--- src/rtl/accept_decide.sv ---
// ============================================================================
// accept_decide: annealing accept/reject decision (prob vs. LFSR uniform draw)
// Rev 1.0 - initial release
// ============================================================================
`default_nettype none

module accept_decide #(
  parameter int CNT_W = 16
) (
  input  logic             clk,
  input  logic             rst,
  input  logic [31:0]      prob,
  input  logic             prob_valid,
  input  logic             force_accept,
  input  logic             seed_load,
  input  logic [31:0]      seed,
  input  logic             clear_stats,
  output logic             accept,
  output logic             accept_valid,
  output logic [CNT_W-1:0] accept_count,
  output logic [CNT_W-1:0] reject_count
);

  localparam logic [31:0]      LFSR_TAPS  = 32'h80200003;
  localparam logic [31:0]      LFSR_INIT  = 32'hACE12468;
  localparam logic [24:0]      P_ONE      = 25'h1000000;
  localparam logic [CNT_W-1:0] CNT_ONE    = {{(CNT_W-1){1'b0}}, 1'b1};
  localparam logic [CNT_W-1:0] CNT_MAX    = {CNT_W{1'b1}};

  logic [31:0]      lfsr_q, lfsr_d;
  logic             s1_valid_q, s1_valid_d;
  logic [31:0]      s1_prob_q, s1_prob_d;
  logic             s1_force_q, s1_force_d;
  logic [23:0]      s1_r_q, s1_r_d;
  logic             accept_q, accept_d;
  logic             accept_valid_q, accept_valid_d;
  logic [CNT_W-1:0] accept_count_q, accept_count_d;
  logic [CNT_W-1:0] reject_count_q, reject_count_d;

  logic [7:0]       exp_f;
  logic [22:0]      mant_f;
  logic [7:0]       shamt;
  logic [24:0]      p;

  // Float to Q0.24 probability; anything non-positive or NaN never accepts.
  always_comb begin
    exp_f  = s1_prob_q[30:23];
    mant_f = s1_prob_q[22:0];
    shamt  = 8'd126 - exp_f;
    p      = 25'd0;
    if (s1_prob_q[31] || (exp_f == 8'd0)) begin
      p = 25'd0;
    end else if ((exp_f == 8'hFF) && (mant_f != 23'd0)) begin
      p = 25'd0;
    end else if (exp_f >= 8'd127) begin
      p = P_ONE;
    end else if (shamt >= 8'd24) begin
      p = 25'd0;
    end else begin
      p = {2'b01, mant_f} >> shamt[4:0];
    end
  end

  always_comb begin
    // Stage 1 samples the current LFSR state, so a coincident seed_load
    // still uses the pre-load value.
    if (seed_load) begin
      lfsr_d = (seed == 32'd0) ? 32'h00000001 : seed;
    end else begin
      lfsr_d = {1'b0, lfsr_q[31:1]} ^ (lfsr_q[0] ? LFSR_TAPS : 32'd0);
    end

    s1_valid_d = prob_valid;
    s1_prob_d  = prob_valid ? prob         : s1_prob_q;
    s1_force_d = prob_valid ? force_accept : s1_force_q;
    s1_r_d     = prob_valid ? lfsr_q[23:0] : s1_r_q;

    accept_valid_d = s1_valid_q;
    accept_d       = s1_valid_q ? (s1_force_q | ({1'b0, s1_r_q} < p)) : accept_q;

    accept_count_d = accept_count_q;
    reject_count_d = reject_count_q;
    if (clear_stats) begin
      accept_count_d = '0;
      reject_count_d = '0;
    end else if (accept_valid_q) begin
      if (accept_q && (accept_count_q != CNT_MAX)) begin
        accept_count_d = accept_count_q + CNT_ONE;
      end
      if (!accept_q && (reject_count_q != CNT_MAX)) begin
        reject_count_d = reject_count_q + CNT_ONE;
      end
    end
  end

  always_ff @(posedge clk) begin
    if (rst) begin
      lfsr_q         <= LFSR_INIT;
      s1_valid_q     <= 1'b0;
      s1_prob_q      <= 32'd0;
      s1_force_q     <= 1'b0;
      s1_r_q         <= 24'd0;
      accept_q       <= 1'b0;
      accept_valid_q <= 1'b0;
      accept_count_q <= '0;
      reject_count_q <= '0;
    end else begin
      lfsr_q         <= lfsr_d;
      s1_valid_q     <= s1_valid_d;
      s1_prob_q      <= s1_prob_d;
      s1_force_q     <= s1_force_d;
      s1_r_q         <= s1_r_d;
      accept_q       <= accept_d;
      accept_valid_q <= accept_valid_d;
      accept_count_q <= accept_count_d;
      reject_count_q <= reject_count_d;
    end
  end

  assign accept       = accept_q;
  assign accept_valid = accept_valid_q;
  assign accept_count = accept_count_q;
  assign reject_count = reject_count_q;

endmodule

`default_nettype wire
--- config.mk ---
export PLATFORM = asap7
export DESIGN_NAME = accept_decide
export DESIGN_NICKNAME = d
export VERILOG_FILES = /design/src/rtl/accept_decide.sv
export SDC_FILE = /design/constraint.sdc
export NUM_CORES = 1
export LEC_CHECK = 0
export BUFFER_PORTS_ARGS = -buffer_cell BUFx2_ASAP7_75t_R
export CAP_MARGIN = 0
export CORE_MARGIN = 1
export CORE_UTILIZATION = 51
export CORNER = WC
export CTS_CLUSTER_DIAMETER = 20
export CTS_CLUSTER_SIZE = 10
export DETAILED_ROUTE_END_ITERATION = 10
export MAX_ROUTING_LAYER = M5
export PLACE_DENSITY = 0.82
export SLEW_MARGIN = 0
export SYNTH_ARGS = -nofsm -noshare
export SYNTH_HDL_FRONTEND = slang
export SYNTH_SLANG_ARGS = --single-unit
--- constraint.sdc ---
# times in ps, capacitances in fF
create_clock -name clk -period 660 [get_ports clk]
set_clock_uncertainty 15 [all_clocks]
set_input_delay 66 -clock clk [delete_from_list [all_inputs] [get_ports clk]]
set_output_delay 66 -clock clk [all_outputs]
set_load 2 [all_outputs]
Word-level counts from Yosys, hierarchy flattened --
Cells that the tools add are included.
Word-level totals: bits in registers 124, logic and storage cells 39, output and inout bits 34, input bits 70
Operators by class: add/subtract/negate cells 3, bitwise gates (word level) 2, shifts and indexed selects 1, magnitude comparators 3, eq/ne operators 3, multiplexer cells 7, reduce and logical (&&, ||, !) cells 11
Operators with widths (count):
- 25-bit two-way mux | 4
- 32-bit two-way mux | 3
- 16-bit by 1-bit adder with 16-bit output (second input constant) | 2
- 32-bit logical NOT | 1
- 16-bit inequality test (second input constant) | 2
- 31-bit by 32-bit XOR with 32-bit output | 1
- 24-bit by 25-bit less-than comparator with 1-bit output | 1
- 24-bit by 5-bit >> shifter with 25-bit output | 1
- 23-bit nonzero test | 1
- 8-bit == test (second input constant) | 1
- 8-bit by 5-bit greater-or-equal comparator with 1-bit output (second input constant) | 1
- 8-bit by 7-bit greater-or-equal comparator with 1-bit output (second input constant) | 1
- 8-bit logical NOT | 1
- 7-bit by 8-bit subtractor with 8-bit output (first input constant) | 1
- 2-bit AND reduction | 2
- 1-bit logical AND | 3
- 2-bit OR reduction | 1
- 1-bit logical NOT | 1
- 1-bit logical OR | 1
- 1-bit bitwise OR | 1

Longest topological paths before layout --
depth in word-level cells 8, mapped depth 12, mapped depth without buffers 10

Worst setup path after synthesis --
OpenSTA, ideal clock, no wires.
path kind register to register, from register s1_prob_q[24], to register accept_q (netlist: accept), period minus slack after synthesis 655.3 ps, stages on the path, launching flop included 13, path slack 4.7 ps, data required time 616.4 ps, buffers on the path 2, arrival time 611.7 ps, setup time 28.6 ps, path through DFFHQNx1 -> BUFx6f -> BUFx6f -> OR2x2 -> OA211x2 -> AO21x1 -> OA211x2 -> OR3x1 -> AO21x1 -> OA211x2 -> OA211x2 -> OAI21x1 -> AO31x2
On the way: longest elaborated chain between the ends 8, elaborated cells between the ends (all ways) 14, classes of those cells add/sub: 1; order compare: 3; eq/ne: 1; shift: 1; mux: 4; bitwise: 1; reduce/logical: 3
RTL lines:
- start: declaration | RTL line 32 | logic [31:0] s1_prob_q, s1_prob_d;
- start signal: assignment | RTL line 110 | s1_prob_q <= s1_prob_d;
- 7-bit by 8-bit subtractor with 8-bit output | RTL line 49 | shamt = 8'd126 - exp_f;
- 8-bit by 5-bit greater-or-equal comparator with 1-bit output or 24-bit by 5-bit >> shifter with 25-bit output (tied branches) | RTL line 57, 60
- 25-bit two-way mux | RTL line 57 | end else if (shamt >= 8'd24) begin
- 25-bit two-way mux | RTL line 55 | end else if (exp_f >= 8'd127) begin
- 25-bit two-way mux | RTL line 53 | end else if ((exp_f == 8'hFF) && (mant_f != 23'd0)) begin
- 25-bit two-way mux (*) | RTL line 51 | if (s1_prob_q[31] || (exp_f == 8'd0)) begin
- 24-bit by 25-bit less-than comparator with 1-bit output (*) | RTL line 79 | accept_d = s1_valid_q ? (s1_force_q | ({1'b0, s1_r_q} < p)) : accept_q;
- 1-bit bitwise OR (*) | RTL line 79
- end signal: assignment | RTL line 113 | accept_q <= accept_d;
- end: declaration | RTL line 35 | logic accept_q, accept_d;
Mark *: on every way between the ends. The rest lies on a longest branch, timed or not. A chain may end at the register's enable or synchronous reset.

Worst setup path in the final report --
Ends and elaborated chain as after synthesis.

==> metrics <==
fraction of M3 tracks used by global routing=between 20% and 30%; source-to-sink clock delay at the later pin of the worst-skew pair=approximately 120 ps; final setup violation count=1; startpoint of the most critical hold path=seed[8]; level count of the clock H-tree=4; area growth from synthesis to final layout=21.5%; critical path class=flop to flop; actual slew at the worst max-slew pin=between 200 and 300 ps; GRT Max-Usage Layer=M2; routed wire length on M3=roughly 1200 µm; portion of synthesized cell area occupied by the leading cell type=between 30 and 40%; critical path launch point type=flop; detailed-route wire length=between 2000 and 2500 µm; clk slew on worst S/H paths=~24 ps; crit-path max FO=7; Seq/Total Area, Yosys=between 30% and 40%; number of distinct library cells after synthesis=37; wire length of the first global-routing pass=~3800 µm; violations in the final reports=negative setup slack; final core area utilization=a little over three fifths; Async SR Flop Fraction=0%; synthesized area=approximately 110 µm²; library cell with the largest summed area after synthesis=DFFHQNx1_ASAP7_75t_R; Die Y=16.8 µm; M4 layer usage reported by global route=about 2.3%; warning count from the yosys run=1; M2 wire length=about 880 µm; clock tree root driver cell=BUFx4_ASAP7_75t_R; vias per inst=about 7.2; Post-Synthesis Cells=around 930; synthesized netlist net count=1004; Req. time, crit path=748 ps; post-synthesis register bit count=roughly 120; effective utilization at floorplan=around half; critical path capture point type=flop; CP startpoint=s1_prob_q[24]; top area cells in the synthesized netlist=DFFHQNx1_ASAP7_75t_R 32%, OA211x2_ASAP7_75t_R 13%, NAND2x1_ASAP7_75t_R 8.4%; relative slew slack=between 20% and 30%; ratio of final minimum period to clock period=101%; number of buffers created by CTS=17; dpl hpwl=approximately 1700 µm; number of hold violations in the final report=0; Register-to-Register Path Depth=12; top flip-flop cell by instance count after synthesis=DFFHQNx1_ASAP7_75t_R; Filler cells=between 1000 and 1500; number of cell rows=54; GRT overflow=0; DRT iter0 DRCs=approximately 230; CTS tree=done; I/O Buffers=103; length of routed M4 wiring=about 220 µm; fraction of final layout cells with drive strength greater than 1=between 50% and 60%; Slew Viols, Final=0; worst hold path cell count=3; worst reg-to-reg setup slack=-4 ps; endpoint arrival time on the critical path=752 ps; PwrDens=a little under 4000 nW/µm²; worst slack, placed=-15.3 ps; path category of the worst min-delay check=input port to flop; placeable core region=215 µm²; Max-Cap Viols=0; number of inserted diodes=0; die footprint=around 280 µm²; 1st-pass router iterations=4; Avg Cell Area, Syn=around 0.12 µm²; clock tree buffer depth=2; total via count after detailed routing=between 9000 and 10000; most frequent cells in the layout=279 x BUFx2_ASAP7_75t_R, 124 x OA211x2_ASAP7_75t_R, 124 x DFFHQNx1_ASAP7_75t_R; maximum number of pins on one net before global-route repair=between 40 and 50; unrepaired setup endpoints after global routing=yes; final-stage net count=1198; min setup slack post-route=-3.64 ps; achievable clock frequency=approximately 1.5 GHz; via count of the first global-routing pass=between 8000 and 9000; post-layout minimum cycle time=roughly 660 ps; routing usage on M2=between 20 and 25%; Die Wd=~17 µm; leakage=about 1.7 µW; leading cell type in the layout, fill and taps excluded=BUFx2_ASAP7_75t_R; result of the run=complete, but fails checks; final weighted congestion of routability-driven global placement=approximately 0.69; DRC errors left=0; startpoint of the worst register-to-register path=s1_prob_q[24]; maximum ir drop on the vdd rail=0.00175 V; WL per Instance=between 1.5 and 2 µm; post-route antenna net violation count=0; I/O pin count=roughly 100; Total GRT Usage=13.2%; Num Clock Sinks=about 120
[Yosys cell counts (19+ instances only)]
master	instances
AND2x2_ASAP7_75t_R	33
AND3x1_ASAP7_75t_R	37
AO21x1_ASAP7_75t_R	42
BUFx2_ASAP7_75t_R	122
DFFHQNx1_ASAP7_75t_R	124
INVx1_ASAP7_75t_R	70
NAND2x1_ASAP7_75t_R	107
NOR2x1_ASAP7_75t_R	27
OA211x2_ASAP7_75t_R	124
OR2x2_ASAP7_75t_R	47
OR3x1_ASAP7_75t_R	69
XNOR2x2_ASAP7_75t_R	19
[through the flow]
step | hold slack (ps) | power (µW) | std cells | TNS (ps) | area, µm²
6_report | 4.81 | 528 | 1249 | -3.64 | 136
4_1_cts | 0.0357 | 526 | 1229 | -4.27 | 134
5_1_grt | 0.104 | 540 | 1249 | -15.0 | 136
3_3_place_gp | 80.4 | 288 | 1092 | -6.81 | 119
2_1_floorplan | 68.2 | 276 | 934 | 0 | 112
3_5_place_dp | 79.8 | 289 | 1092 | -15.3 | 119
[where the power goes]
part | switching (µW) | internal, µW | leakage (µW)
logic | 44.6 | 56.2 | 1.19
registers | 8.44 | 185 | 0.349
clock network | 83.5 | 149 | 0.134
[critical path: stages, from the launching register on]
cell and delay [ps]:
DFFHQNx1_ASAP7_75t_R 99, BUFx6f_ASAP7_75t_R 44, NOR3x1_ASAP7_75t_R 52, XNOR2x1_ASAP7_75t_R 52, OR3x2_ASAP7_75t_R 52, BUFx2_ASAP7_75t_R 36, AOI211x1_ASAP7_75t_R 13, OR4x1_ASAP7_75t_R 65
AND5x1_ASAP7_75t_R 41, OA211x2_ASAP7_75t_R 57, OA211x2_ASAP7_75t_R 59, OAI21x1_ASAP7_75t_R 22, AO31x2_ASAP7_75t_R 33
[routing by layer]
layer | vias up | share of wire, %
M7 | - | 0
M5 | 0 | 3.5
M3 | 532 | 51
M1 | 3585 | -
M6 | 0 | 0
M2 | 4815 | 36
M4 | 84 | 9.0
[area by class of cell]
class	instances	area (µm²)	area share (%)
clock buffer	24	5.60	4.13
inverter	71	3.18	2.34
sequential	124	36.2	26.7
clock inverter	8	1.49	1.10
tap	108	3.15	2.32
timing repair buffer	302	22.8	16.8
multi-input combinational	612	63.3	46.6
[cell families after synthesis]
family	count (synthesis)	share of synthesized area [%]
flops	124	32.4
buf+inv	200	11.5
fa+ha+maj	2	0.235
compound gates	217	22.6
simple gates	367	29.8
xor+xnor	24	3.49
[flip-flops by register name (all words and copies together), names as in the netlist]
name,cells
lfsr_q,32
s1_prob_q,32
s1_r_q,24
accept_count,16
reject_count,16
accept,1
accept_valid,1
accept_valid_d,1
s1_force_q,1
[timing repair]
action / 4_1_cts / 5_1_grt
hold buffers: 93 / 20
hold endpoints to repair: 67 / 20
gates cloned: 3 / 0
setup buffers: 9 / 0
resized for setup: 7 / 5
pin swaps: 13 / 7
endpoints found under the setup margin: 1 / 1
[path summary, 6_finish.rpt]
kind,to
max,accept
min,lfsr_q[8]
max reg2reg,accept
min reg2reg,accept_valid
Power figures use the tool's default switching activity.
